[src/rtl/rob_rename_buffer.sv]
// Per-ROB-entry result/readiness store read by rename to resolve ROB-tagged operands.
// Optional macro ROB_RENAME_BYPASS_EN forwards a same-cycle CDB result to the read ports.
module rob_rename_buffer #(
  parameter int WIDTH = 31,
  parameter int ROB   = 2
) (
  input  logic           clk,
  input  logic           globalResetN,
  input  logic           validBroadcast,
  input  logic [ROB:0]   robEntry,
  input  logic [WIDTH:0] result,
  input  logic           robWrite,
  input  logic           freeze,
  input  logic [ROB:0]   robAllocation,
  input  logic           wcommit,
  input  logic [ROB:0]   ROBcommit,
  input  logic [ROB:0]   rob1,
  input  logic [ROB:0]   rob2,
  output logic [WIDTH:0] ROBValue1,
  output logic [WIDTH:0] ROBValue2,
  output logic           valid1,
  output logic           valid2
);

  localparam int DEPTH = 1 << (ROB + 1);

  logic [WIDTH:0] value_q [DEPTH];
  logic [WIDTH:0] value_d [DEPTH];
  logic [DEPTH-1:0] valid_q;
  logic [DEPTH-1:0] valid_d;
  logic allocate;

  assign allocate = robWrite && !freeze;

  // Later assignments win: commit-clear, then broadcast, then allocation.
  // An allocation colliding with a broadcast discards the broadcast entirely.
  always_comb begin
    value_d = value_q;
    valid_d = valid_q;
    if (wcommit) begin
      valid_d[ROBcommit] = 1'b0;
    end
    if (validBroadcast && !(allocate && (robAllocation == robEntry))) begin
      value_d[robEntry] = result;
      valid_d[robEntry] = 1'b1;
    end
    if (allocate) begin
      valid_d[robAllocation] = 1'b0;
    end
  end

  always_ff @(posedge clk) begin
    if (!globalResetN) begin
      valid_q <= '0;
      for (int i = 0; i < DEPTH; i++) begin
        value_q[i] <= '0;
      end
    end else begin
      valid_q <= valid_d;
      for (int i = 0; i < DEPTH; i++) begin
        value_q[i] <= value_d[i];
      end
    end
  end

`ifdef ROB_RENAME_BYPASS_EN
  always_comb begin
    if (validBroadcast && (robEntry == rob1)) begin
      ROBValue1 = result;
      valid1    = 1'b1;
    end else begin
      ROBValue1 = value_q[rob1];
      valid1    = valid_q[rob1];
    end
    if (validBroadcast && (robEntry == rob2)) begin
      ROBValue2 = result;
      valid2    = 1'b1;
    end else begin
      ROBValue2 = value_q[rob2];
      valid2    = valid_q[rob2];
    end
  end
`else
  assign ROBValue1 = value_q[rob1];
  assign valid1    = valid_q[rob1];
  assign ROBValue2 = value_q[rob2];
  assign valid2    = valid_q[rob2];
`endif

endmodule

[config.mk]
export PLATFORM = ihp-sg13g2
export DESIGN_NAME = rob_rename_buffer
export DESIGN_NICKNAME = d
export VERILOG_FILES = /design/src/rtl/rob_rename_buffer.sv
export SDC_FILE = /design/constraint.sdc
export NUM_CORES = 1
export LEC_CHECK = 0
export BUFFER_PORTS_ARGS = -buffer_cell sg13g2_buf_2
export CAP_MARGIN = 20
export CORE_MARGIN = 20
export CORE_UTILIZATION = 48
export CTS_BUF_LIST = sg13g2_buf_8
export CTS_CLUSTER_DIAMETER = 80
export DETAILED_ROUTE_END_ITERATION = 7
export PLACE_DENSITY_LB_ADDON = 0.05
export SETUP_SLACK_MARGIN = 0.2
export SYNTH_ARGS = -nofsm -noshare
export SYNTH_HDL_FRONTEND = slang
export SYNTH_SLANG_ARGS = --single-unit
[constraint.sdc]
create_clock -name clk -period 1.3 [get_ports clk]
set_input_delay 0.26 -clock clk [delete_from_list [all_inputs] [get_ports clk]]
set_output_delay 0.26 -clock clk [all_outputs]
set_load 0.005 [all_outputs]
### Yosys cells after proc, flatten, opt, wreduce, memory -nomap -nowiden

Cells that the tools add are included.

| operators by class | value |
|---|---|
| order comparisons | 12 |
| mux-type cells | 22 |
| reductions and logical operators | 9 |
| bitwise operators | 8 |
| equality and inequality tests | 1 |

Operator list:

| kind | number |
|---|---|
| bitwise mux 256 bit | 1 |
| binary-select mux 32 bit (select 3 bit) | 2 |
| two-way mux 32 bit | 5 |
| demux 32 bit (select 3 bit) | 1 |
| two-way mux 8 bit | 3 |
| less-than comparator 3 x 4 -> 1 bit, second input constant | 5 |
| bitwise AND 8 bit | 2 |
| inverter 8 bit | 2 |
| greater-or-equal comparator 4 bit, second input constant | 3 |
| inverter 3 -> 4 bit | 3 |
| demux 1 bit (select 3 bit) | 3 |
| greater-or-equal comparator 3 x 1 -> 1 bit, second input constant | 3 |
| bitwise OR 8 bit | 1 |
| logical AND 1 bit | 7 |
| binary-select mux 1 bit (select 3 bit) | 2 |
| two-way mux 1 bit | 5 |
| less-than comparator 4 x 1 -> 1 bit, second input constant | 1 |
| equality test 3 bit | 1 |
| zero test 1 bit | 2 |

| word-level totals | value |
|---|---|
| flip-flop bits (word level) | 264 |
| input bits | 53 |
| output and inout port bits | 66 |
| word-level logic and storage cells | 61 |

### Logic depth before layout (Yosys ltp)

Gate-level depths: netlist (run 1).

| depth | value |
|---|---|
| depth in word-level cells | 11 |
| gate-level depth with buffers | 8 |
| gate-level depth less buffers | 4 |

### Worst setup path after synthesis (run 1)

Ideal clock, no wire load.

| path | value |
|---|---|
| kind | in2out |
| from | input rob1[0] |
| to | output ROBValue1[22] |
| arrival time | 1.015 ns |
| cell stages on the path | 5 |
| data required time | 1.040 ns |
| buffers on the path | 3 |
| setup slack | 0.025 ns |
| path through | buf_1 buf_4 buf_4 mux4_1 mux2_1 |

| on the way | value |
|---|---|
| cells in the longest elaborated chain, start to end | 4 |

Ends and longest elaborated chain:

| item | line | RTL |
|---|---|---|
| start, declared | 17 | `input logic [ROB:0] rob1,` |
| inverter 3 -> 4 bit (implied by the code) | 84 | `assign ROBValue1 = value_q[rob1];` |
| binary-select mux 32 bit (select 3 bit) | 84 |  |
| two-way mux 32 bit (implied by the code) (2 in series) | 84 |  |
| end, declared | 19 | `output logic [WIDTH:0] ROBValue1,` |

No other way between the ends. The select of a mux whose other input is x is not followed.

### Worst setup path after layout (run 1)

| path | value |
|---|---|
| from | input rob2[2] |
| to | output ROBValue2[28] |

| on the way | value |
|---|---|
| cells in the longest elaborated chain, start to end | 4 |

Ends and longest elaborated chain:

| item | line | RTL |
|---|---|---|
| start, declared | 18 | `input logic [ROB:0] rob2,` |
| inverter 3 -> 4 bit (implied by the code) | 86 | `assign ROBValue2 = value_q[rob2];` |
| binary-select mux 32 bit (select 3 bit) | 86 |  |
| two-way mux 32 bit (implied by the code) (2 in series) | 86 |  |
| end, declared | 20 | `output logic [WIDTH:0] ROBValue2,` |

No other way between the ends. The select of a mux whose other input is x is not followed.

==> impl.org, run 1 <==
** Pwr
- Internal power :: 15.3 mW
- VDD sags by at most 0.00766 V.
- Share of power burned in the clock network :: 27.2%
- In this run switching power makes up 16.5% of total power.
- Power Dens Cells :: 505 nW/um^2
- Combinational logic burns 11.0% of the power.
- Power share of the sequential group :: 61.8%
- For this design the static power due to leakage is 1750 nW.
- Summed over all nets, the switching power comes to 3.02 mW.

** CTS
- For this design, the CTS-stage hold fixing added 0 buffers.
- Number of sinks driven by the clock tree :: 264
- CTS tree :: done
- Number of H-tree levels :: 3
- Number of CTS-inserted buffers :: 43
- In this run the deepest clock path goes through 3 buffers.
- Clock network latency to the later pin of the worst-skew pair :: 280 ps
- CTS clk-pin slew, worst paths :: 30 ps
- The root buffer cell chosen for the clock tree is buf_8.

** Finish
- Synthesis-to-layout area growth :: 23.9%
- The repair_antennas step left the layout with diodes totalling 0.
- In the final design database the tool counted 1787 nets.
- Util after Layout :: 60.8%
- Post-Layout Inst Area :: 36200 um^2
- Fillers :: 2894
- Share of post-route cells with drive strength above 1 :: 23.9%

** Placed design
- Setup WS pre-CTS :: -69.2 ps
- During placement, the flow inserted port buffers numbering 118.
- Placed inst area :: 33200 um^2
- Hpwl dp :: 42300 um
- Routability-driven placement congestion ratio :: 0.495

** Floorplanning
- Tapcell Cnt :: 0
- In this run the vertical extent of the chip is 287 um.
- The floorplan has 64 rows.
- The die covers 82200 um^2.
- Core area :: 59600 um^2
- In this run the horizontal extent of the chip is 287 um.
- Ports :: 119
- Starting density of the core :: 49.0%

** Synthesis
- Leading post-synthesis cells by instance count :: mux2_1, and2_1, dfrbpq_1
- For this run, the leading register cell type out of synthesis is dfrbpq_1.
- Synthesized instance count :: 1198
- The synthesized design spends more area on one cell type than any other, namely dfrbpq_1.
- Top cells by area, synth :: dfrbpq_1, mux2_1, mux4_1
- Most common cell in the netlist :: mux2_1
- For this run, the register share of the synthesized area comes to 44.3%.
- Post-synthesis cell type count :: 26
- Top cell type's share of synthesized area :: 44.3%
- Average footprint of a synthesized cell :: 24.4 um^2
- Synthesis inferred 264 register bits.
- For this run, the number of Yosys warnings is 1.
- The synthesized netlist occupies a cell area of 29200 um^2.

** Timing
- Min Clock Period, post-route :: 1220 ps
- The number of max-fanout violations in the final report is 0.
- Final worst setup slack :: 77.7 ps
- Adding up every negative setup slack in the final design gives 0 ps.
- At the pin with the least slew margin, the transition time is 270 ps.
- Post-route fraction of the period consumed by the critical path :: 94.0%
- Setup violations remaining at the end of the flow were counted as 0.
- Setup skew after layout :: 0 ps
- Setup repair after global routing could not meet its margin everywhere.
- Measured against its own limit, the worst slew margin works out to 89.2%.
- Based on the critical path, the design can be clocked at up to 818 MHz.
- Max-slew violation count :: 0
- The final hold violation count was 0.

** Detailed routing
- Wires add up to 56900 um.
- In the final routing, the length of wire on Metal2 measures 30900 um.
- Wire segments on Metal4 add up to 464 um in the final route.
- Dividing the detail-routed via count by the number of cells gives 5.84.
- After detailed routing, the number of remaining DRC violations is 0.
- Count of antenna-violating nets left after detailed routing :: 0
- The final route contains 10200 vias.
- The highest metal layer carrying signal wires in the routed design is Metal4.
- The first detailed-routing pass took 4 iterations.
- Final routed wire length divided by cell count :: 32.7 um
- Routed wire length on Metal3 :: 25600 um
- The first routing iteration left 370 violations.

** Setup path
- The critical path in this run is classified as in2out.
- Kind of start point of the critical path :: input port
- Crit path max fanout :: 8
- Data on the critical path is required at its endpoint by 1040 ps.
- Data arrival time of the worst path :: 960 ps
- Critical path endpoint category :: output port

** Global route
- The first global-routing pass estimated 85700 um of wire.
- Largest net degree at the start of global routing :: 9
- Via count of the first global-routing pass :: 11400
- Global route overflow :: 0
- In the global route stage, overall resource usage came out at 9.05%.
- Initial antenna violation count :: 0

** Run
- Max-cap violation count :: 0

** Run status
- Status :: completed

** Min path
- Worst min-delay path category :: in2reg
[placed cells by master, fill, tap and decap left out, drive strengths merged, types with 3 or more instances in the layout]
| cell type | n |
|---|---|
| dfrbpq | 264 |
| nand3 | 5 |
| tiehi | 264 |
| a221oi | 8 |
| inv | 8 |
| mux4 | 132 |
| nand2 | 3 |
| and2 | 290 |
| xnor2 | 3 |
| mux2 | 322 |
| nor2b | 6 |
| nand4 | 3 |
| o21ai | 8 |
| buf | 419 |
| nand2b | 4 |
[area by class of cell]
| cell class | count | area [um^2] | share of cell area, % |
|---|---|---|---|
| sequential | 264 | 13100 | 36.1 |
| clock buffer | 49 | 1160 | 3.19 |
| clock inverter | 6 | 36.3 | 0.100 |
| timing repair buffer | 370 | 5990 | 16.6 |
| inverter | 2 | 18.1 | 0.0501 |
| tie | 264 | 1920 | 5.29 |
| multi-input combinational | 789 | 14000 | 38.7 |
[critical path, cell delays in order]
cell and delay (ps):
buf_16 60, buf_16 80, buf_16 90, mux4_1 220, mux2_1 150, buf_2 90
[routing by layer]
metal / track usage [%] / vias up
Metal1: - / 5481
Metal2: 21.8 / 4650
Metal3: 15.0 / 62
Metal4: 0.0368 / 0
Metal5: 0 / -
[final timing paths]
path	from	endpoint	slack, ps	cells past startpoint
worst max-delay path	rob2[2]	ROBValue2[28]	80	6
worst min-delay path	ROBcommit[1]	valid_q[7]	300	4
worst max register to register	valid_q[6]	valid_q[6]	690	2
worst min register to register	valid_q[7]	valid_q[7]	320	2
[state kept, by name, indices dropped and copies added, names as in the netlist]
name and cells:
value_q 256, valid_q 8
[what timing repair did]
item,CTS,global route
setup buffers,30,20
pin swaps,0,1
resized for setup,114,58
setup endpoints to repair,66,91
[cells by family (layout without fill, tap and decap cells)]
| group | Yosys count | in the layout | share of synthesized area, % |
|---|---|---|---|
| AOI/OAI and AO/OA | 16 | 16 | 0.646 |
| xor gates and xnor gates | 3 | 3 | 0.149 |
| buffers and inverters | 144 | 427 | 7.76 |
| DFF | 264 | 264 | 44.3 |
| muxes | 454 | 454 | 37.3 |
| other | 1 | 264 | 0.0248 |
| and+or+nand+nor | 316 | 316 | 9.86 |
[power by group through the flow]
stage	Clock, mW	Sequential, mW	Combinational [mW]
finish	4.98	11.3	2.00
floorplan	0	11.4	1.33
global placement	0	11.4	1.78
detailed placement	0	11.4	1.78
global route	5.36	11.3	2.13
CTS	5.07	11.3	1.96
[stage by stage]
stage	instances	power, mW	hold WS (ps)
after floorplan	1461	12.7	293
after global placement	1637	13.2	316
after detailed placement	1639	13.2	317
after CTS	1724	18.3	271
after global routing	1744	18.8	290
final	1744	18.3	305
Power figures use the tool's default switching activity.
==> inputs of run 2 (changes only) <==
ABC_AREA = 1   (was not set)
CORE_MARGIN = not set   (was 20)
==> impl.org, run 2 <==
** Timing
- Post-route fraction of the period consumed by the critical path :: 109%
- The final hold violation count was 0.
- For the pin with the worst max-slew slack, the measured transition is 254 ps.
- Min Clock Period, post-route :: 1420 ps
- Max-slew violation count :: 0
- Measured against its own limit, the worst slew margin works out to 89.9%.
- The number of max-fanout violations in the final report came to 0.
- Clock skew on the completed layout was measured at 0 ps.
- In the post-route analysis, the smallest setup slack over all paths is -115 ps.
- Setup repair after global routing could not meet its margin everywhere.
- Timing-limited maximum frequency :: 707 MHz
- Setup violations remaining at the end of the flow were counted as 41.

** Detailed routing
- In the routed design, unresolved DRC markers number 0.
- Count of antenna-violating nets left after detailed routing :: 0
- Using the TritonRoute via totals, the vias-per-cell ratio works out to 5.81.
- For this block, the via count after detailed routing is 18700.
- Routed length on Metal2 :: 44700 um
- The routed design uses 43300 um of Metal3 wire.
- Drt first-iter violations :: 1127
- Final routed wire length divided by cell count :: 28.7 um
- Wire segments on Metal4 add up to 4350 um in the final route.
- First-pass iteration count of the detailed router :: 7
- For this block, the routed nets add up to 92400 um of wire.

** Setup path
- Setup slack of the most critical reg-to-reg path :: 660 ps
- Data arrival time of the worst path :: 1160 ps
- Kind of start point of the critical path :: register
- Crit path max fanout :: 3
- The worst register-to-register path ends at value_q[141].
- R2R cell count :: 5
- The worst register-to-register path begins at value_q[141].
- The worst setup path is captured at an output port.
- Critical Setup Path Class :: reg2out
- The critical path starts at value_q[152].
- Data on the critical path is required at its endpoint by 1040 ps.

** Placed design
- The number of placed instances, taps included, is 3090.
- The placed instances occupy a cell area of 41000 um^2.
- Before CTS, the worst setup slack after placement is -397 ps.
- After legalization and detailed placement, the total HPWL measured 71200 um.
- The congestion estimate from routability-driven global placement came to 0.487.
- Count of input and output buffers :: 118

** Synthesis
- After synthesis, the mean cell area works out to 14.5 um^2.
- Top cells by area, synth :: dfrbpq_1, nor2b_2, nand2_1
- Summing the sequential cell areas from Yosys gives 36.0% of the chip area.
- Leading post-synthesis cells by instance count :: nand2_1, dfrbpq_1, nand3_1
- Post-synthesis sequential element count :: 264
- In this run the biggest area consumer among cell types represents 36.0% of the synthesized area.
- Most area-hungry cell type in the Yosys netlist :: dfrbpq_1
- After synthesis, the netlist uses 22 different library cells.
- Synthesized instance count :: 2472
- For this run, the leading register cell type out of synthesis is dfrbpq_1.
- Post-synthesis cell area :: 35900 um^2
- In the post-synthesis netlist, the cell with the most instances is nand2_1.
- Yosys warning total :: 1

** Pwr
- Combinational share of power :: 18.0%
- The worst-case IR drop observed on VDD is 0.0114 V.
- The share of total power dissipated in sequential elements is 56.2%.
- Power Dens Cells :: 444 nW/um^2
- Net switching is 21.2% of the power.
- The internal portion of the total power is 16.1 mW.
- Share of power burned in the clock network :: 25.8%
- Leakage :: 2100 nW
- In this run the power spent charging and discharging nets is 4.31 mW.
- The design draws 20.4 mW.

** Global route
- First-pass GRT wire length :: 136000 um
- Via count of the first global-routing pass :: 18600
- Global routing consumed, over all layers together, 12.5% of the routing resources.
- Largest net degree at the start of global routing :: 9
- The initial antenna violation count came to 0.
- For this run the aggregate overflow at the end of global routing stands at 0.

** Min path
- The path with the worst hold slack has its endpoint at value_q[218].
- Beginning of the worst hold path :: globalResetN
- Depth of the worst hold-timing path :: 4
- The path class of the tightest hold or removal check is in2reg.

** Floorplanning
- Die Footprint :: 95100 um^2
- X dimension of the die :: 308 um
- Core area :: 73300 um^2
- Rows :: 71
- Ports :: 119
- Die height :: 308 um
- The flow inserted 0 tap cells.
- Starting density of the core :: 49.0%

** Run
- Max-cap violation count :: 0

** Finish
- Number of standard cells in the layout, taps in and fillers out :: 3219
- Largest Register :: value_q
- Largest registers :: value_q x256, valid_q x8
- In the layout the commonest cells are nand2_1, tiehi, nand3_1.
- After the last flow step, the layout net total stands at 3257.
- Number of antenna repair diodes :: 0
- Relative to the synthesized area, the layout overhead comes to 27.8%.
- Summing all non-filler instances in the final layout gives an area of 45900 um^2.
- Commonest non-fill, non-tap cell in the layout :: nand2_1
- The register with the most flip-flops in the layout has 256 of them.
- In the final layout, the share of cells above drive strength 1 is 36.7%.
- Fillers :: 3908

** CTS
- Clock latency on the worst-skew pair, taken at its later pin, is 310 ps.
- No sink is reached through more buffers than the 3 on the longest clock path.
- The clock drives 264 sinks.
- Clock tree synthesis selected as its root buffer the cell buf_8.
- After clock tree synthesis, the clock-pin slew on the worst setup and hold paths is 30 ps.
- TritonCTS created 45 clock buffers.
- The H-tree was split into 3 levels.
- TritonCTS built the clock tree.

** Run status
- Status :: finished with violations
- Violations in the final reports :: setup timing
## run 2: cell types whose count changed after synthesis, sizes merged, moves of 172 or more
| cell | previous run | this run |
|---|---|---|
| nand2b | 4 | 195 |
| a21oi | 0 | 206 |
| and2 | 290 | 0 |
| nand3 | 5 | 260 |
| nand2 | 3 | 532 |
| o21ai | 8 | 214 |
| mux2 | 322 | 0 |
| nor2b | 6 | 259 |
| inv | 2 | 174 |
## run 2: cell families (layout without fill, tap and decap cells)
kind of cell / count (synthesis) / after routing / synth area share (%)
XOR/XNOR: 3 / 3 / 0.121
other: 1 / 264 / 0.0202
AND/OR/NAND/NOR: 1250 / 1250 / 34.5
buffers and inverters: 402 / 886 / 14.7
AO/OA/AOI/OAI: 552 / 552 / 14.6
flip-flops: 264 / 264 / 36.0
## run 2: power groups by stage
stage	sequential [mW]	combinational, mW	clock, mW
after floorplan	11.5	2.06	0
after global routing	11.5	3.94	5.57
after global placement	11.5	3.05	0
final	11.4	3.66	5.25
after detailed placement	11.5	3.10	0
after CTS	11.4	3.49	5.25
## run 2: timing repair
item | in CTS | in global routing
hold buffers | 0 | 0
setup buffers | 44 | 24
pin swaps | 188 | 140
gates resized for setup | 256 | 121
setup endpoints to repair | 127 | 89
## run 2: worst max-delay path by stage
| stage | depth (start not counted) | slack, ps | to |
|---|---|---|---|
| finish | 6 | -120 | ROBValue1[24] |
| global route | 6 | -210 | ROBValue1[24] |
| floorplan | 11 | 160 | value_q[173] |
| detailed placement | 13 | -400 | value_q[210] |
| global placement | 9 | -330 | ROBValue2[13] |
| CTS | 6 | -140 | ROBValue1[24] |
## run 2: final cells by class
class                           count  area, um^2  share of cell area [%]
Sequential cell                   264       13000                    28.3
Timing Repair Buffer              650       10700                    23.3
Tie cell                          264        1920                    4.18
Inverter                          174        1160                    2.53
Clock buffer                       49        1160                    2.52
Multi-Input combinational cell   1805       17900                    39.0
Clock inverter                     13        88.9                   0.194
## run 2: worst max-delay path, cell delays in order, from the launching register on
cell and delay [ps]:
dfrbpq_1 180, inv_2 40, o21ai_1 90, a22oi_1 90, a22oi_1 210, buf_2 150, buf_2 80
## run 2: metrics by stage
step	util [%]	hold slack [ps]	setup TNS, ps
global route	62.6	204	-6440
floorplan	-	281	0
finish	62.6	237	-1690
detailed placement	55.9	298	-32920
CTS	61.1	203	-2460
global placement	55.8	297	-26540
## run 2: layer usage
layer	part of all wire, %	track usage, %	up-vias
Metal2	48	28.7	8488
Metal1	-	-	9542
Metal3	47	21.5	677
Metal5	0.016	0	-
Metal4	4.7	0.263	2
==> inputs of run 3 (changes only) <==
SETUP_SLACK_MARGIN = not set   (was 0.2)
==> impl.org, run 3 (same netlist as run 2, synthesis figures left out) <==
** Setup path
- The worst setup path is captured at an output port.
- Crit path max fanout :: 8
- The critical path ends at ROBValue2[22].
- Kind of start point of the critical path :: input port
- The worst register-to-register path ends at value_q[193].
- Data arrival time of the worst path :: 1120 ps
- Setup slack of the most critical reg-to-reg path :: -80 ps
- Crit path from :: rob2[2]
- Critical Setup Path Class :: in2out
- For the worst setup path, the data required time is 1040 ps.
- The worst register-to-register path begins at value_q[193].
- R2R cell count :: 17

** Detailed routing
- First-pass iteration count of the detailed router :: 5
- After the first detailed-routing iteration, the DRC count stood at 1123.
- Final routed wire length divided by cell count :: 28.2 um
- In the routed design, unresolved DRC markers number 0.
- Vias :: 18500
- Drt via density :: 5.76
- The count of nets left with antenna violations once routing finished came out at 0.
- Total wire length :: 90700 um

** CTS
- Count of hold-fix buffers inserted at cts :: 0
- Clock tree synthesis selected as its root buffer the cell buf_8.
- Number of CTS-inserted buffers :: 45
- CTS clk-pin slew, worst paths :: 30 ps
- Maximum number of buffers from clock root to sink :: 3
- Clock network latency to the later pin of the worst-skew pair :: 300 ps
- Number of sinks driven by the clock tree :: 264
- TritonCTS built the clock tree.
- The H-tree was split into 3 levels.

** Min path
- The min-delay analysis places its worst path in the category in2reg.
- The worst hold path begins at globalResetN.

** Global route
- The initial antenna violation count came to 0.
- Entering global routing, the biggest net connects 9 pins.
- Global route overflow :: 0
- Tot GR Track Use :: 12.3%
- First-pass GRT wire length :: 134000 um
- Via count of the first global-routing pass :: 18400

** Timing
- Post-route fraction of the period consumed by the critical path :: 106%
- For the final routed database, the setup TNS stands at -1370 ps.
- The number of pins exceeding their max-slew limit in the final report came to 0.
- The number of max-fanout violations in the final report was 0.
- Post-Route Hold Slack :: 189 ps
- Static timing analysis puts the maximum clock frequency at 723 MHz.
- Hold Violations, Final :: 0
- Once routing completed, OpenROAD measured the worst setup slack at -83.2 ps.
- Measured against its own limit, the worst slew margin works out to 90.9%.
- Setup-failing EPs final :: 44
- Setup skew after layout :: 0 ps
- Worst Max-Slew Pin Slew :: 227 ps
- Unrepaired setup endpoints after global routing :: yes
- Counting I/O delays and the setup requirement, the final critical path takes 1380 ps.

** Floorplanning
- Tapcell Cnt :: 0
- From left edge to right edge, the die measures 308 um.
- The die is 308 um tall.
- For this configuration, the core starts out at a cell density of 49.0%.
- Die Footprint :: 95100 um^2
- The floorplan has 71 rows.
- For this design the top-level I/O count stands at 119.
- In this run the standard cell core region covers 73300 um^2.

** Finish
- For this run, the post-layout net count is 3255.
- The sequential cells in the finished layout cover a total of 13000 um^2.
- The register with the most flip-flops in the layout has 256 of them.
- In the layout the commonest cells are nand2_1, tiehi, nand3_1.
- Commonest non-fill, non-tap cell in the layout :: nand2_1
- In the final layout, the share of cells above drive strength 1 is 36.3%.
- Number of standard cells in the layout, taps in and fillers out :: 3214
- The number of antenna diodes in the final layout is 0.
- With fillers left out, the area of the finished cells amounts to 44700 um^2.
- Synthesis-to-layout area growth :: 24.5%
- In the final layout, the registers with the most flip-flops are value_q x256, valid_q x8.
- Largest Register :: value_q
- In the final layout, the multi-input gates occupy 17800 um^2.
- Fillers :: 3978

** Placed design
- Before CTS, the worst setup slack after placement is -277 ps.
- Placed inst area :: 41300 um^2
- Number of placed instances with taps included :: 3096
- Count of input and output buffers :: 118
- At the end of routability-driven placement, the weighted congestion stood at 0.491.
- Detailed placement finished with a half-perimeter wire length of 71500 um.

** Run status
- Status :: finished with violations
- Violations in the final reports :: setup timing

** Pwr
- Worst IR Drop VDD :: 0.0143 V
- Summed over all cells, the static leakage comes to 2130 nW.
- Power Dens Cells :: 455 nW/um^2

** Run
- Max-cap violations in this run came to 0.
-- run 3: changes by cell type in the layout (fill, tap and decap cells not counted), sizes merged --
| cell | previous run | this run |
|---|---|---|
| buf | 699 | 701 |
| inv | 187 | 180 |
-- run 3: area by class of cell --
| type | instances | area share, % |
|---|---|---|
| clock buffer | 53 | 2.80 |
| clock inverter | 6 | 0.0934 |
| inverter | 174 | 2.66 |
| multi-input combinational | 1805 | 39.9 |
| sequential | 264 | 29.1 |
| tie | 264 | 4.29 |
| timing repair buffer | 648 | 21.2 |
-- run 3: how the worst min path moves through the flow --
stage / depth (start not counted) / end / slack (ps)
2_1_floorplan: 2 / valid_q[3] / 280
3_5_place_dp: 2 / valid_q[1] / 300
3_3_place_gp: 2 / valid_q[3] / 300
6_report: 3 / valid_q[6] / 190
4_1_cts: 3 / valid_q[6] / 160
5_1_grt: 3 / valid_q[6] / 160
-- run 3: critical path: stages --
cell and delay (ps):
buf_16 60, buf_16 70, buf_16 70, buf_16 70, buf_2 70, a21oi_2 60, a22oi_1 110, a22oi_1 140
buf_2 120, buf_2 80
-- run 3: report_power, final --
group / internal [mW] / switching [mW] / total, mW
clock: 3.02 / 2.36 / 5.38
combinational: 1.74 / 1.72 / 3.47
sequential: 11.4 / 0.109 / 11.5
total: 16.1 / 4.19 / 20.3
-- run 3: routing by layer --
layer	up-vias	wire, um	global-route usage (%)
Metal2	8444	43600	27.8
Metal3	572	43600	21.6
Metal1	9509	-	-
Metal5	-	0	0
Metal4	0	3500	0.231
-- run 3: repair_timing --
action,4_1_cts,5_1_grt
setup buffers,35,26
endpoints found under the hold margin,0,0
pin swaps,136,154
setup endpoints to repair,66,66
resized for setup,164,121
-- run 3: through the flow --
step | total power, mW | util [%]
final | 20.3 | 60.9
after CTS | 20.2 | 59.6
after global routing | 21.0 | 60.9
after global placement | 14.7 | 56.4
after detailed placement | 14.7 | 56.4
after floorplan | 13.6 | -
